The PDK used here is ASAP7 with modified .lib files: the timing, capacitance and power values were changed, while the .lef, .gds and wire RC files are unchanged. All results below are for the modified .lib, and differ from what the original PDK gives.

## src/rtl/memory_arbiter.sv

```systemverilog
// memory_arbiter: serialises fetch and data accesses onto one single-port synchronous RAM.
// Define MEMORY_ARBITER_ROUND_ROBIN_EN for round-robin tie-break; default is data-over-fetch priority.
module memory_arbiter #(
    parameter int unsigned MEM_WORDS = 8192
) (
    input  logic        clk,
    input  logic        rst_n,
    input  logic        fetch_req,
    input  logic [31:0] fetch_a,
    output logic        fetch_gnt,
    output logic        fetch_valid,
    output logic [31:0] fetch_dout,
    input  logic        data_req,
    input  logic        data_rw,
    input  logic [31:0] data_a,
    input  logic [31:0] data_din,
    output logic        data_gnt,
    output logic        data_valid,
    output logic [31:0] data_dout,
    output logic [31:0] ram_a,
    output logic [31:0] ram_din,
    output logic        ram_rw,
    input  logic [31:0] ram_dout
);

    typedef enum logic [1:0] {IDLE, ISSUE, WAIT} state_t;

    state_t state, state_nxt;
    logic   arb;
    logic   respond;
    logic   data_wins;
    logic   fetch_in_range;
    logic   data_in_range;
    logic   sel_data;
    logic   sel_read;
    logic   sel_oor;

    assign fetch_in_range = (fetch_a < MEM_WORDS);
    assign data_in_range  = (data_a < MEM_WORDS);
    assign respond        = (state == WAIT);

`ifdef MEMORY_ARBITER_ROUND_ROBIN_EN
    // last_data = 1 means the previous grant went to data; reset value favours fetch on the first tie
    logic last_data;

    always_ff @(posedge clk or negedge rst_n) begin
        if (!rst_n) begin
            last_data <= 1'b1;
        end else if (arb) begin
            last_data <= data_wins;
        end
    end

    assign data_wins = data_req && (!fetch_req || !last_data);
`else
    assign data_wins = data_req;
`endif

    always_ff @(posedge clk or negedge rst_n) begin
        if (!rst_n) begin
            state <= IDLE;
        end else begin
            state <= state_nxt;
        end
    end

    always_comb begin
        state_nxt = state;
        arb       = 1'b0;
        unique case (state)
            IDLE: begin
                if (fetch_req || data_req) begin
                    arb       = 1'b1;
                    state_nxt = ISSUE;
                end
            end
            ISSUE: state_nxt = WAIT;
            WAIT: begin
                if (fetch_req || data_req) begin
                    arb       = 1'b1;
                    state_nxt = ISSUE;
                end else begin
                    state_nxt = IDLE;
                end
            end
            default: state_nxt = IDLE;
        endcase
    end

    // Response for the finishing access and the next grant can share the same edge.
    always_ff @(posedge clk or negedge rst_n) begin
        if (!rst_n) begin
            fetch_gnt   <= 1'b0;
            fetch_valid <= 1'b0;
            fetch_dout  <= '0;
            data_gnt    <= 1'b0;
            data_valid  <= 1'b0;
            data_dout   <= '0;
            ram_a       <= '0;
            ram_din     <= '0;
            ram_rw      <= 1'b0;
            sel_data    <= 1'b0;
            sel_read    <= 1'b0;
            sel_oor     <= 1'b0;
        end else begin
            fetch_gnt   <= 1'b0;
            data_gnt    <= 1'b0;
            fetch_valid <= 1'b0;
            data_valid  <= 1'b0;
            ram_rw      <= 1'b0;

            if (respond) begin
                if (sel_data) begin
                    data_valid <= 1'b1;
                    if (sel_read) begin
                        data_dout <= sel_oor ? 32'h0 : ram_dout;
                    end
                end else begin
                    fetch_valid <= 1'b1;
                    fetch_dout  <= sel_oor ? 32'h0 : ram_dout;
                end
            end

            if (arb) begin
                sel_data <= data_wins;
                if (data_wins) begin
                    data_gnt <= 1'b1;
                    ram_a    <= data_a;
                    ram_din  <= data_din;
                    ram_rw   <= data_rw && data_in_range;
                    sel_read <= !data_rw;
                    sel_oor  <= !data_in_range;
                end else begin
                    fetch_gnt <= 1'b1;
                    ram_a     <= fetch_a;
                    sel_read  <= 1'b1;
                    sel_oor   <= !fetch_in_range;
                end
            end
        end
    end

endmodule

```

## config.mk

```make
export PLATFORM = asap7
export DESIGN_NAME = memory_arbiter
export DESIGN_NICKNAME = d
export VERILOG_FILES = /design/src/rtl/memory_arbiter.sv
export SDC_FILE = /design/constraint.sdc
export NUM_CORES = 1
export LEC_CHECK = 0
export ABC_AREA = 1
export CAP_MARGIN = 20
export CORE_MARGIN = 1.2
export CORE_UTILIZATION = 61
export CORNER = TC
export CTS_BUF_LIST = BUFx2_ASAP7_75t_R BUFx4_ASAP7_75t_R BUFx8_ASAP7_75t_R
export CTS_CLUSTER_SIZE = 12
export DETAILED_ROUTE_END_ITERATION = 6
export DONT_BUFFER_PORTS = 1
export PLACE_DENSITY = 0.88
export SYNTH_ARGS = -nofsm -noshare
export SYNTH_HDL_FRONTEND = slang
export SYNTH_SLANG_ARGS = --single-unit
export TC_NLDM_LIB_FILES = /design/modified/asap7sc7p5t_AO_RVT_TT_nldm_211120.lib /design/modified/asap7sc7p5t_INVBUF_RVT_TT_nldm_220122.lib /design/modified/asap7sc7p5t_OA_RVT_TT_nldm_211120.lib /design/modified/asap7sc7p5t_SIMPLE_RVT_TT_nldm_211120.lib /design/modified/asap7sc7p5t_SEQ_RVT_TT_nldm_220123.lib
```

## constraint.sdc

```tcl
# times in ps, capacitances in fF
create_clock -name clk -period 435 [get_ports clk]
set_clock_uncertainty 15 [all_clocks]
set_input_delay 65.25 -clock clk [delete_from_list [all_inputs] [get_ports clk]]
set_output_delay 65.25 -clock clk [all_outputs]
set_load 5 [all_outputs]
```

## asap7_excerpts/config.mk

```make
# Some lines of asap7/config.mk
# A value set with ?= is a default, which the design's own settings replace.
export DONT_USE_CELLS          = *x1p*_ASAP7* *xp*_ASAP7*
export DONT_USE_CELLS          += SDF* ICG*
export PLACE_DENSITY ?= 0.60
export MIN_ROUTING_LAYER       ?= M2
export MIN_CLK_ROUTING_LAYER   ?= M4
export MAX_ROUTING_LAYER       ?= M7
```

## asap7_excerpts/tech.lef

```lef
# Some lines of asap7/lef/asap7_tech_1x_201209.lef
LAYER M1
  TYPE ROUTING ;
  DIRECTION VERTICAL ;
  PITCH 0.036 ;
  WIDTH 0.018 ;
END M1
LAYER M2
  TYPE ROUTING ;
  DIRECTION HORIZONTAL ;
  WIDTH 0.018 ;
  PITCH 0.045 0.036 ;
END M2
LAYER M3
  TYPE ROUTING ;
  DIRECTION VERTICAL ;
  PITCH 0.036 ;
  WIDTH 0.018 ;
END M3
LAYER M4
  TYPE ROUTING ;
  DIRECTION HORIZONTAL ;
  PITCH 0.048 ;
  WIDTH 0.024 ;
END M4
LAYER M5
  TYPE ROUTING ;
  DIRECTION VERTICAL ;
  PITCH 0.048 ;
  WIDTH 0.024 ;
END M5
LAYER M6
  TYPE ROUTING ;
  DIRECTION HORIZONTAL ;
  PITCH 0.064 ;
  WIDTH 0.032 ;
END M6
LAYER M7
  TYPE ROUTING ;
  DIRECTION VERTICAL ;
  PITCH 0.064 ;
  WIDTH 0.032 ;
  TYPE ROUTING ;
  DIRECTION VERTICAL ;
END M7
# Some lines of asap7/lef/asap7sc7p5t_28_R_1x_220121a.lef
SITE asap7sc7p5t
  CLASS CORE ;
  SIZE 0.054 BY 0.270 ;
END asap7sc7p5t
```

## asap7_excerpts/setRC.tcl

```tcl
# Some lines of asap7/setRC.tcl
# kohm/um and fF/um, for estimates until the routed wires are extracted.
set_layer_rc -layer M2 -resistance 4.62311E-02 -capacitance 1.84542E-01
set_layer_rc -layer M3 -resistance 3.63251E-02 -capacitance 1.53955E-01
set_layer_rc -layer M4 -resistance 2.03083E-02 -capacitance 1.89434E-01
set_layer_rc -layer M5 -resistance 1.93005E-02 -capacitance 1.71593E-01
set_layer_rc -layer M6 -resistance 1.18619E-02 -capacitance 1.76146E-01
set_layer_rc -layer M7 -resistance 1.25311E-02 -capacitance 1.47030E-01
set_wire_rc -signal -resistance 3.23151E-02 -capacitance 1.73323E-01
set_wire_rc -clock -resistance 5.13971E-02 -capacitance 1.44549E-01
```

## asap7_excerpts/modified/cells.lib

```liberty
/* Modified .lib (not the original ASAP7 values) */
/* An excerpt, not the whole library; the values are the modified ones that the flow read. Cells:
   for some kinds of gate, the type with the most total area after synthesis of the first run. Some
   cells of the worst setup path after synthesis of the first run are included. Delay tables are
   given for some arcs of that path, cut to the rows and columns near its slews and loads. The other
   tables are samples, cut to their first index points. All files have the units and conditions of
   the first. Other cells, attributes and tables are omitted. */
/* /design/modified/asap7sc7p5t_AO_RVT_TT_nldm_211120.lib (modified) */
library (asap7sc7p5t_AO_RVT_TT_nldm_211120) {
  delay_model : table_lookup;
  capacitive_load_unit (1,ff);
  leakage_power_unit : "1pW";
  time_unit : "1ps";
  voltage_unit : "1V";
  nom_voltage : 0.7;
  lu_table_template (delay_template_7x7_x1) {
    variable_1 : input_net_transition;
    variable_2 : total_output_net_capacitance;
  }
  power_lut_template (power_template_7x7_x1) {
    variable_1 : input_transition_time;
    variable_2 : total_output_net_capacitance;
  }
  cell (AO21x1_ASAP7_75t_R) {
    area : 0.08748;
    leakage_power () {
      value : 117.693;
    }
    pin (Y) {
      direction : output;
      function : "(A1 * A2) + (B)";
      timing () {
        related_pin : "A1";
        timing_sense : positive_unate;
        timing_type : combinational;
        cell_rise (delay_template_7x7_x1) {
          index_1 ("5, 10, 20");
          index_2 ("0.72, 1.44");
          values ( \
            "26.2525, 31.4051", \
            "27.9969, 33.147", \
            "31.2011, 36.3567" \
          );
        }
      }
      internal_power () {
        related_pin : "B";
        when : "(!A1 * !A2)";
        rise_power (power_template_7x7_x1) {
          index_1 ("5, 10");
          index_2 ("0.72, 1.44, 2.88");
          values ( \
            "0.137458, 0.142971, 0.147485", \
            "0.1318, 0.137002, 0.141682" \
          );
        }
      }
    }
    pin (A1) {
      direction : input;
      capacitance : 0.656109;
    }
    pin (A2) {
      direction : input;
      capacitance : 0.672624;
    }
    pin (B) {
      direction : input;
      capacitance : 0.67347;
    }
  }
}
/* /design/modified/asap7sc7p5t_INVBUF_RVT_TT_nldm_220122.lib (modified) */
library (asap7sc7p5t_INVBUF_RVT_TT_nldm_211120) {
  lu_table_template (delay_template_7x7_x1) {
    variable_1 : input_net_transition;
    variable_2 : total_output_net_capacitance;
  }
  power_lut_template (power_template_7x7_x1) {
    variable_1 : input_transition_time;
    variable_2 : total_output_net_capacitance;
  }
  cell (BUFx2_ASAP7_75t_R) {
    area : 0.0729;
    leakage_power () {
      value : 105.048;
    }
    pin (Y) {
      direction : output;
      function : "A";
    }
    pin (A) {
      direction : input;
      capacitance : 0.667849;
    }
  }
  cell (BUFx3_ASAP7_75t_R) {
    area : 0.08748;
    pin (Y) {
      direction : output;
      function : "A";
      timing () {
        related_pin : "A";
        timing_sense : positive_unate;
        timing_type : combinational;
        cell_rise (delay_template_7x7_x1) {
          index_1 ("40, 80");
          index_2 ("11.52, 23.04");
          values ( \
            "39.8257, 55.0229", \
            "46.9881, 62.2136" \
          );
        }
      }
    }
    pin (A) {
      direction : input;
      capacitance : 0.786987;
    }
  }
  cell (INVx1_ASAP7_75t_R) {
    area : 0.04374;
    leakage_power () {
      value : 75.2034;
    }
    pin (Y) {
      direction : output;
      function : "!A";
      internal_power () {
        related_pin : "A";
        rise_power (power_template_7x7_x1) {
          index_1 ("5, 10, 20");
          index_2 ("0.72, 1.44");
          values ( \
            "0.133734, 0.137233", \
            "0.127861, 0.131162", \
            "0.125802, 0.127888" \
          );
        }
      }
    }
    pin (A) {
      direction : input;
      capacitance : 0.812106;
    }
  }
  cell (INVx2_ASAP7_75t_R) {
    area : 0.05832;
    pin (Y) {
      direction : output;
      function : "!A";
      timing () {
        related_pin : "A";
        timing_sense : negative_unate;
        timing_type : combinational;
        cell_fall (delay_template_7x7_x1) {
          index_1 ("40, 80, 160, 320");
          index_2 ("1.44, 2.88, 5.76, 11.52");
          values ( \
            "17.0097, 23.3208, 32.7125, 46.9302", \
            "22.1932, 30.9232, 44.0647, 63.1395", \
            "28.6104, 40.6854, 58.6009, 84.7627", \
            "36.121, 52.5597, 77.7412, 114.136" \
          );
        }
      }
    }
    pin (A) {
      direction : input;
      capacitance : 1.56258;
    }
  }
}
/* /design/modified/asap7sc7p5t_OA_RVT_TT_nldm_211120.lib (modified) */
library (asap7sc7p5t_OA_RVT_TT_nldm_211120) {
  lu_table_template (delay_template_7x7_x1) {
    variable_1 : input_net_transition;
    variable_2 : total_output_net_capacitance;
  }
  cell (OA21x2_ASAP7_75t_R) {
    area : 0.10206;
    leakage_power () {
      value : 129.81;
    }
    pin (Y) {
      direction : output;
      function : "(A1 * B) + (A2 * B)";
      timing () {
        related_pin : "A1";
        timing_sense : positive_unate;
        timing_type : combinational;
        cell_rise (delay_template_7x7_x1) {
          index_1 ("20, 40");
          index_2 ("1.44, 2.88, 5.76");
          values ( \
            "34.1257, 38.9034, 47.3339", \
            "41.4753, 46.3564, 54.7642" \
          );
        }
      }
    }
    pin (A1) {
      direction : input;
      capacitance : 0.721089;
    }
    pin (A2) {
      direction : input;
      capacitance : 0.760358;
    }
    pin (B) {
      direction : input;
      capacitance : 0.74445;
    }
  }
}
/* /design/modified/asap7sc7p5t_SIMPLE_RVT_TT_nldm_211120.lib (modified) */
library (asap7sc7p5t_SIMPLE_RVT_TT_nldm_211120) {
  lu_table_template (delay_template_7x7_x1) {
    variable_1 : input_net_transition;
    variable_2 : total_output_net_capacitance;
  }
  cell (AND2x2_ASAP7_75t_R) {
    area : 0.08748;
    leakage_power () {
      value : 203.709;
    }
    pin (Y) {
      direction : output;
      function : "(A * B)";
      timing () {
        related_pin : "A";
        timing_sense : positive_unate;
        timing_type : combinational;
        cell_rise (delay_template_7x7_x1) {
          index_1 ("5, 10, 20");
          index_2 ("1.44, 2.88");
          values ( \
            "31.9832, 37.8809", \
            "33.9769, 39.8568", \
            "37.7766, 43.6463" \
          );
        }
      }
    }
    pin (A) {
      direction : input;
      capacitance : 0.671823;
    }
    pin (B) {
      direction : input;
      capacitance : 0.731588;
    }
  }
  cell (NAND2x1_ASAP7_75t_R) {
    area : 0.08748;
    leakage_power () {
      value : 71.1637;
    }
    pin (Y) {
      direction : output;
      function : "(!A) + (!B)";
      timing () {
        related_pin : "A";
        timing_sense : negative_unate;
        timing_type : combinational;
        cell_rise (delay_template_7x7_x1) {
          index_1 ("5, 10");
          index_2 ("0.72, 1.44");
          values ( \
            "11.9337, 15.3425", \
            "13.9064, 17.4271" \
          );
        }
      }
    }
    pin (A) {
      direction : input;
      capacitance : 1.29714;
    }
    pin (B) {
      direction : input;
      capacitance : 1.29733;
    }
  }
  cell (NOR2x1_ASAP7_75t_R) {
    area : 0.08748;
    leakage_power () {
      value : 61.5471;
    }
    pin (Y) {
      direction : output;
      function : "(!A * !B)";
      timing () {
        related_pin : "A";
        timing_sense : negative_unate;
        timing_type : combinational;
        cell_rise (delay_template_7x7_x1) {
          index_1 ("5, 10, 20");
          index_2 ("0.72, 1.44, 2.88");
          values ( \
            "16.808, 21.8891, 31.8988", \
            "19.5311, 24.6522, 34.7139", \
            "23.8545, 29.553, 39.6687" \
          );
        }
      }
    }
    pin (A) {
      direction : input;
      capacitance : 1.17159;
    }
    pin (B) {
      direction : input;
      capacitance : 1.1901;
    }
  }
  cell (OR2x2_ASAP7_75t_R) {
    area : 0.08748;
    leakage_power () {
      value : 222.275;
    }
    pin (Y) {
      direction : output;
      function : "(A) + (B)";
    }
    pin (A) {
      direction : input;
      capacitance : 0.496583;
    }
    pin (B) {
      direction : input;
      capacitance : 0.510349;
    }
  }
  cell (OR4x1_ASAP7_75t_R) {
    area : 0.10206;
    pin (Y) {
      direction : output;
      function : "(A) + (B) + (C) + (D)";
      timing () {
        related_pin : "A";
        timing_sense : positive_unate;
        timing_type : combinational;
        cell_fall (delay_template_7x7_x1) {
          index_1 ("40, 80, 160");
          index_2 ("1.44, 2.88");
          values ( \
            "45.5501, 52.2137", \
            "54.5746, 61.6862", \
            "68.1099, 75.0973" \
          );
        }
      }
    }
    pin (A) {
      direction : input;
      capacitance : 0.584252;
    }
    pin (B) {
      direction : input;
      capacitance : 0.540818;
    }
    pin (C) {
      direction : input;
      capacitance : 0.536821;
    }
    pin (D) {
      direction : input;
      capacitance : 0.555887;
    }
  }
  cell (TIEHIx1_ASAP7_75t_R) {
    area : 0.04374;
    leakage_power () {
      value : 1.00836;
    }
    pin (H) {
      direction : output;
      function : "1";
    }
  }
}
/* /design/modified/asap7sc7p5t_SEQ_RVT_TT_nldm_220123.lib (modified) */
library (asap7sc7p5t_SEQ_RVT_TT_nldm_220123) {
  lu_table_template (delay_template_7x7) {
    variable_1 : input_net_transition;
    variable_2 : total_output_net_capacitance;
  }
  power_lut_template (passive_power_template_7x1) {
    variable_1 : input_transition_time;
  }
  cell (DFFASRHQNx1_ASAP7_75t_R) {
    area : 0.37908;
    leakage_power () {
      value : 199.103;
    }
    pin (QN) {
      direction : output;
      function : "IQN";
      timing () {
        related_pin : "CLK";
        timing_sense : non_unate;
        timing_type : rising_edge;
        cell_rise (delay_template_7x7) {
          index_1 ("5, 10");
          index_2 ("5.76, 11.52");
          values ( \
            "126.574, 165.419", \
            "129.341, 168.187" \
          );
        }
      }
    }
    pin (CLK) {
      direction : input;
      capacitance : 0.421238;
      internal_power () {
        when : "(!D * !RESETN * !SETN * !QN)";
        rise_power (passive_power_template_7x1) {
          index_1 ("5, 10, 20");
          values ( \
            "0.339108, 0.335417, 0.32922" \
          );
        }
      }
    }
    pin (D) {
      direction : input;
      capacitance : 0.511128;
    }
    pin (RESETN) {
      direction : input;
      capacitance : 0.673209;
    }
    pin (SETN) {
      direction : input;
      capacitance : 0.9823;
    }
    ff (IQN,IQNN) {
      clear : "!SETN";
      clocked_on : "CLK";
      next_state : "!D";
      preset : "!RESETN";
    }
  }
}
```

Results with the modified .lib:
# Word level (Yosys, flattened, before mapping)
# Index checks and enable logic that the tools add are counted.
[classes]
eq_ne = 3
mux = 19
n_bitwise = 1
magnitude_cmp = 2
n_reduce_logical = 10
[op_table]
columns = ["cell", "count"]
rows = [
  ["$lt 32x14->1 const B", 2],
  ["$mux 32", 2],
  ["$mux 1", 15],
  ["$pmux 2 s3", 1],
  ["$reduce_and 2->1", 2],
  ["$logic_not 1->1", 3],
  ["$reduce_and 3->1", 1],
  ["$eq 2x1->1 const B", 1],
  ["$eq 2x2->1 const B", 1],
  ["$logic_not 2->1", 1],
  ["$mux 2", 1],
  ["$ne 2x2->1 const B", 1],
  ["$reduce_or 2->1", 1],
  ["$logic_and 1x1->1", 1],
  ["$logic_or 1x1->1", 1],
  ["$not 1->1", 1],
]
[totals]
ff_bits = 138
word_cells = 48
in_bits = 133

# Longest topological paths before layout
# Gate-level depths: netlist of the first run.
[logic_depth]
ltp_word = 4
mapped_depth = 7
mapped_depth_nobuf = 5

# Worst setup path after synthesis of the first run
# No wires, ideal clock.
[synth_path]
kind = "register -> register"
start = "register state[0]"
end = "register data_dout[0]"
setup_ps = 35.8
arrival_time_ps = 328.7
required_time_ps = 384.2
path_slack_ps = 55.5
path_stages_with_launch = 6
cell_sequence = "DFFASRHQNx1 INVx2 OR4x1 INVx3 BUFx3 OA21x2"
[synth_between]
elab_chain_len = 2
[synth_rtl]
columns = ["element", "line_no", "source"]
rows = [
  ["start, declared", "28", "state_t state, state_nxt;"],
  ["start signal, assigned", "63", "state <= state_nxt;"],
  ["$eq 2x2->1", "40", "assign respond = (state == WAIT);"],
  ["$reduce_and 3->1 (no line)", "-", ""],
  ["end signal, assigned", "116", "data_dout <= sel_oor ? 32'h0 : ram_dout;"],
  ["end, declared", "19", "output logic [31:0] data_dout,"],
]
# No other way between the ends.
# A chain may end at the register's enable or synchronous reset.

# Worst setup path after layout of the first run
[layout_path]
start = "register state[0]"
end = "register ram_a[7]"
[layout_between]
elab_chain_len = 3
word_cells_on_any_way = 4
cone_classes = "1 x eq/ne; 1 x mux; 2 x reduce/logical"
[layout_rtl]
columns = ["element", "line_no", "source"]
rows = [
  ["$eq 2x2->1 / $logic_not 2->1 (equally long branches)", "70", "unique case (state)"],
  ["$reduce_or 2->1 (no line) *", "-", ""],
  ["$mux 1 *", "-", ""],
  ["end signal, assigned", "128", "ram_a <= data_a;"],
  ["end signal, assigned", "135", "ram_a <= fetch_a;"],
  ["end, declared", "20", "output logic [31:0] ram_a,"],
]
# Every way passes the cells marked *; elsewhere a longest branch is shown, timed or not.

# Cells and area after synthesis of the first run, for the excerpt's cell types
[synth_cells_by_type]
columns = ["lib_cell", "count", "total_area_um2"]
rows = [
  ["DFFASRHQNx1", 138, 52.313],
  ["AO21x1", 80, 6.998],
  ["INVx1", 143, 6.255],
  ["NAND2x1", 68, 5.949],
  ["OA21x2", 32, 3.266],
  ["AND2x2", 35, 3.062],
  ["NOR2x1", 32, 2.799],
  ["BUFx2", 19, 1.385],
  ["OR2x2", 15, 1.312],
  ["OR4x1", 6, 0.612],
  ["BUFx3", 6, 0.525],
  ["INVx2", 3, 0.175],
  ["TIEHIx1", 1, 0.044],
  ["types not in the excerpt (11)", 72, 8.529],
  ["total", 650, 93.225],
]

# Slew, load and delay along the worst setup path after synthesis of the first run
# No wires, ideal clock.
[synth_path_start]
kind = "register -> register"
launch_clk_at_ps = 0.0
[synth_arcs]
columns = ["lib_cell", "arc", "edges", "input_transition_ps", "fanout", "output_load_fF", "cell_delay_ps"]
rows = [
  ["DFFASRHQNx1", "CLK to QN", "rise to rise", 0.0, 4, 6.47, 128.6],
  ["INVx2", "A to Y", "rise to fall", 110.5, 4, 3.00, 35.3],
  ["OR4x1", "A to Y", "fall to fall", 42.0, 1, 2.31, 50.1],
  ["INVx3", "A to Y", "fall to rise", 26.1, 10, 10.84, 35.2],
  ["BUFx3", "A to Y", "rise to rise", 49.1, 10, 11.79, 41.8],
  ["OA21x2", "A1 to Y", "rise to rise", 38.5, 1, 0.51, 37.8],
]
[synth_path_end]
arrival_time_ps = 328.7
required_time_ps = 384.2
path_slack_ps = 55.5

Results with the modified .lib:
==> results of run 1 <==
==> metal layers <==
metal	vias up	track usage [%]	routed length [um]
M7	-	0	0
M6	0	0	0
M5	0	5.30	185
M4	172	6.21	390
M3	775	27.1	1120
M2	3618	24.5	605
M1	2448	-	-
==> path summary, 6_finish.rpt <==
kind / slack [ps] / start / endpoint / depth (start not counted)
setup / recovery: 37 / state[0] / ram_a[7] / 7
hold / removal: 5 / data_a[30] / ram_rw / 4
hold reg to reg: 89 / sel_data / data_valid / 2
max in group asynchronous: 299 / rst_n / data_dout[19] / 4
min in group asynchronous: 8 / rst_n / fetch_dout[29] / 4
setup reg to reg: 37 / state[0] / ram_a[7] / 7
==> where the power goes <==
part | internal (mW) | total (mW) | switching (mW)
Combinational | 0.202 | 0.598 | 0.396
Sequential | 0.608 | 0.651 | 0.0438
Clock | 0.158 | 0.289 | 0.131
Total | 0.968 | 1.54 | 0.571
==> stage by stage <==
stage	cell area, sq um	utilization [%]	std cells	total power, mW
6_report	116	77.7	1048	1.54
5_1_grt	116	77.7	1048	1.58
4_1_cts	116	77.6	1047	1.53
3_5_place_dp	99.9	66.8	855	1.20
3_3_place_gp	99.9	66.8	855	1.19
2_1_floorplan	99.2	-	787	1.16
==> cell usage after synthesis, types with 3 or more instances <==
library cell  count  share of area [%]
DFFASRHQNx1     138                 56
NOR2x1           32                3.0
AO22x1           29                4.1
OAI21x1           3               0.38
OR4x1             6               0.66
OR3x1             6               0.56
BUFx4f            4               0.50
BUFx6f            5               0.78
OA21x2           32                3.5
OR2x2            15                1.4
BUFx2            19                1.5
NAND2x1          68                6.4
BUFx3             6               0.56
AND2x2           35                3.3
INVx2             3               0.19
INVx1           143                6.7
AO21x2           20                2.2
AO21x1           80                7.5
==> tightest hold or removal path, stage by stage <==
cell   delay (ps)
OR4x1          11
OR2x2          20
OR4x1          17
INVx1           9
==> registers in the layout, indices dropped and copies added, names as in the netlist <==
signal	flops
data_dout	32
data_gnt	1
data_valid	1
fetch_dout	32
fetch_gnt	1
fetch_valid	1
ram_a	32
ram_din	32
ram_rw	1
sel_data	1
sel_oor	1
sel_read	1
state	2
==> logic make-up (layout without fill, tap and decap cells) <==
logic type      Yosys count  after routing
flops                   138            138
simple gates            165            165
compound gates          165            165
buf+inv                 181            352
other cells               1            138
==> final cells by class <==
cell class,instances,area (sq um)
flip-flops and latches,138,52.3
inverters,147,6.50
clock buffers,25,3.89
well taps,90,2.62
tie cells,138,6.04
fillers,581,33.4
clock inverters,5,0.321
repair buffers,175,13.3
multi-input cells,330,31.3
==> results.py, run 1 <==
metrics = {
    "clocking": {
        "holdBufCountCts": 162,
        "tritoncts": "done",
        "clk_latency_ps": 80,
        "cts_sinks": 138,
        "cts_setup_buffers": 0,
        "htreeDepth": 4,
        "clock_tree.buffer_depth": 2,
        "cts_root_buf": "BUFx4",
        "cts_buffers": 17,
        "clkTransAtPathRegs_ps": 15,
    },
    "timing": {
        "fmax_mhz": 2510,
        "slew-limit-headroom_pct": 18.7,
        "setup_ws_ps": 36.9,
        "rsz0062_at_grt": "false",
        "hold_slack_ps": 5.34,
        "maxSlewViolCount": 0,
        "finalHoldViolCount": 0,
        "finalCritPeriodShare_pct": 91.5,
        "setup_viol": 0,
        "fin_setup_tns_ps": 0,
        "tightest_slew_ps": 260,
        "post-route-min-period_ps": 398,
    },
    "global_route": {
        "overflow": 0,
        "grt_pass1_wl_um": 3500,
        "gr-usage-all-layers_pct": 12.8,
        "grt_max_degree": 139,
        "grt_pass1_vias": 6770,
    },
    "hold_path": {
        "hold_class": "input port to register",
    },
    "floorplan": {
        "coreArea_sq_um": 150,
        "fp.dieH_um": 14.8,
        "dieArea_sq_um": 218,
        "start_util_pct": 62.3,
        "die_w_um": 14.8,
        "ioPinCount": 266,
        "row_count": 45,
    },
    "synthesis": {
        "yosysWarnings": 1,
        "synthAdderAreaFrac_pct": 0,
        "ys_seq_elements": 138,
        "synth_comb_area_leader": "compound AO/OA/AOI/OAI gates",
        "synthCells": 650,
        "async_flop_share_pct": 100,
        "synth_cell_types": 24,
        "synthXorXnorAreaFrac_pct": 0,
        "ys_seq_area_share_pct": 56.1,
        "dominantRegCellSynth": "DFFASRHQNx1",
        "synth-compound-area-share_pct": 17.8,
        "syn_area_sq_um": 93.2,
        "yosys.area_share.simple_pct": 15.7,
        "postSynthAreaPerCell_sq_um": 0.143,
    },
    "routing": {
        "via_per_inst": 6.69,
        "final_antenna_net_count": 0,
        "firstDrtPassIters": 4,
        "wl_per_cell_um": 2.20,
        "wirelength_um": 2300,
        "vias": 7013,
        "drt-initial-drc-count": 222,
        "remaining_drc_errors": 0,
    },
    "final_layout": {
        "diodes": 0,
        "final_common_cell": "BUFx2",
        "area_delta_synth_final_pct": 24.6,
        "drive_above_1_share_pct": 32.5,
        "most-common-layout-cells": "BUFx2, INVx1, DFFASRHQNx1, TIEHIx1, AO21x1",
        "nNetsFinal": 1080,
    },
    "power": {
        "leakage_nw": 63.9,
        "cellPowerDensity_nw_per_um2": 13200,
        "max-vdd-ir-drop_uv": 3870,
    },
    "placed_design": {
        "dpl.hpwl_um": 1520,
        "port_buffers": 0,
        "dp_slack_ps": 54.7,
        "gp_congestion": 0.607,
    },
    "worst_setup_path": {
        "path_buf_inv": 4,
        "critPathLaunchType": "register",
        "max_stage_delay_ps": 108,
        "required_ps": 474,
        "crit_top_cell": "BUFx3",
        "slowest_stage": "DFFASRHQNx1",
        "crit_fanout": 42,
        "path_cells": "BUFx3 -> NAND2x2 -> INVx2 -> BUFx3 -> AO22x1 -> AO21x1 -> BUFx2",
        "end_kind": "register",
        "crit_family": "buffers and inverters",
        "worstSetupPathType": "register to register",
        "worstPathArrival_ps": 437,
    },
    "outcome": {
        "status": "completed",
    },
    "job": {
        "drv_cap": 0,
    },
}
Note: power is estimated with default switching activity, not from simulation.
==> inputs of run 2 (changes only) <==
--- a/config.mk
+++ b/config.mk
@@ -10,3 +10,3 @@
 export CORE_MARGIN = 1.2
-export CORE_UTILIZATION = 61
+export CORE_UTILIZATION = 50
 export CORNER = TC
@@ -16,3 +16,4 @@
 export DONT_BUFFER_PORTS = 1
-export PLACE_DENSITY = 0.88
+export PLACE_DENSITY = 0.77
+export SKIP_CTS_REPAIR_TIMING = 1
 export SYNTH_ARGS = -nofsm -noshare
--- a/constraint.sdc
+++ b/constraint.sdc
@@ -5,2 +5,2 @@
 set_output_delay 65.25 -clock clk [all_outputs]
-set_load 5 [all_outputs]
+set_load 2 [all_outputs]
Results with the modified .lib:
==> run 2 against run 1 <==
Against the previous run: cell count grew 1.4%; non-clock buffer count is 3 higher; combinational power decreased by 23%.
==> results.py, run 2 (synthesis results as in run 1) <==
metrics = {
    "worst_setup_path": {
        "max_stage_delay_ps": 109,
        "crit_top_cell": "BUFx3",
        "worstSetupPathType": "register to register",
        "crit_family": "flip-flops",
        "end_kind": "register",
        "path_buf_inv": 3,
        "regToRegSetupSlack_ps": 48,
        "worstPathArrival_ps": 427,
        "critPathLaunchType": "register",
        "slowest_stage": "DFFASRHQNx1",
        "crit_fanout": 33,
        "path_cells": "BUFx3 -> NAND2x2 -> BUFx3 -> AND2x2 -> AO21x1 -> BUFx2",
        "required_ps": 475,
    },
    "final_layout": {
        "area_delta_synth_final_pct": 25.6,
        "num-fill-cells": 872,
        "final_common_cell": "BUFx2",
        "most-common-layout-cells": "BUFx2, INVx1, DFFASRHQNx1, TIEHIx1, AO21x1",
        "stdcell_area_sq_um": 117,
        "diodes": 0,
        "final_core_util_pct": 63.7,
        "drive_above_1_share_pct": 32.5,
        "nNetsFinal": 1083,
    },
    "power": {
        "pwr-share-seq_pct": 46.0,
        "combPwrFrac_pct": 32.8,
        "total_power_mw": 1.41,
        "p_sw_uw": 442,
        "internal_power_uw": 968,
        "switching_share_pct": 31.3,
        "max-vdd-ir-drop_uv": 3150,
        "clkPwrFrac_pct": 21.1,
        "leakage_nw": 64.7,
        "cellPowerDensity_nw_per_um2": 12000,
    },
    "timing": {
        "rsz0062_at_grt": "false",
        "tightest_slew_ps": 220,
        "post-route-min-period_ps": 387,
        "setup_viol": 0,
        "finalHoldViolCount": 0,
        "fmax_mhz": 2580,
        "fin_setup_tns_ps": 0,
        "maxSlewViolCount": 0,
        "slew-limit-headroom_pct": 31.2,
        "finalCritPeriodShare_pct": 89.0,
    },
    "clocking": {
        "clk_latency_ps": 82,
        "cts_sinks": 138,
        "htreeDepth": 4,
        "cts_root_buf": "BUFx4",
        "clock_tree.buffer_depth": 2,
        "tritoncts": "done",
        "cts_buffers": 17,
        "clkTransAtPathRegs_ps": 16,
    },
    "placed_design": {
        "place_area_sq_um": 101,
        "port_buffers": 0,
        "dpl.hpwl_um": 1460,
        "gp_congestion": 0.569,
    },
    "routing": {
        "final_antenna_net_count": 0,
        "vias": 6860,
        "firstDrtPassIters": 4,
        "via_per_inst": 6.45,
        "remaining_drc_errors": 0,
        "wl_per_cell_um": 2.07,
        "drt-initial-drc-count": 144,
        "wirelength_um": 2200,
    },
    "floorplan": {
        "dieArea_sq_um": 258,
        "fp.dieH_um": 16.1,
        "start_util_pct": 50.7,
        "coreArea_sq_um": 184,
        "die_w_um": 16.1,
        "ioPinCount": 266,
        "row_count": 50,
    },
    "global_route": {
        "grt_pass1_vias": 5455,
        "gr-usage-all-layers_pct": 9.03,
        "overflow": 0,
        "grt_max_degree": 139,
        "grt_pass1_wl_um": 2950,
    },
    "outcome": {
        "status": "completed",
    },
    "job": {
        "drv_cap": 0,
    },
    "hold_path": {
        "hold_class": "input port to register",
    },
}
-- run 2: cell types whose count changed in the layout (fill, tap and decap cells not counted) --
| cell | delta |
|---|---|
| BUFx2 | -3 |
| BUFx6f | +3 |
| INVx1 | +3 |
| BUFx3 | -1 |
| BUFx8 | +1 |
| INVx2 | +1 |
| INVx3 | +1 |
-- run 2: worst paths after layout --
path,end,cells after the start,startpoint
worst max-delay path,ram_din[17],6,state[0]
worst min-delay path,ram_rw,4,data_a[30]
worst max register to register,ram_din[17],6,state[0]
worst min register to register,data_valid,2,sel_data
max in group asynchronous,data_dout[6],5,rst_n
min in group asynchronous,fetch_dout[5],5,rst_n
-- run 2: area by class of cell --
class                   count  area (sq um)  share of cell area (%)
multi-input cells         330          31.3                    26.7
well taps                 100          2.92                    2.49
flip-flops and latches    138          52.3                    44.7
tie cells                 138          6.04                    5.16
repair buffers            178          13.7                    11.7
clock buffers              22          3.78                    3.23
inverters                 147          6.50                    5.55
clock inverters            10         0.583                   0.498
-- run 2: per-stage QoR --
step / setup WS [ps] / hold slack (ps) / instances
3_3_place_gp: 74.3 / 17.0 / 867
3_5_place_dp: 69.7 / 16.9 / 867
4_1_cts: 71.1 / -76.1 / 899
6_report: 47.9 / 6.30 / 1063
5_1_grt: 38.9 / 0.502 / 1063
2_1_floorplan: 57.7 / 16.4 / 787
-- run 2: power by group through the flow --
stage,combinational (mW),clock (mW),sequential [mW]
after floorplan,0.372,0,0.654
after global placement,0.405,0,0.656
after detailed placement,0.408,0,0.657
after CTS,0.409,0.302,0.648
after global routing,0.486,0.313,0.654
final,0.463,0.298,0.648
-- run 2: worst register-to-register path, stage delays in order (launching register included) --
cell	delay [ps]
DFFASRHQNx1	109
BUFx3	37
NAND2x2	20
BUFx3	52
AND2x2	76
AO21x1	31
BUFx2	21
-- run 2: routing by layer --
layer  up-vias  global-route usage [%]  wire (um)
M1        2456                       -          -
M2        3605                    18.6        671
M3         650                    15.2        986
M4         149                    7.25        397
M5           0                    4.30        143
M6           0                       0          0
M7           -                       0          0
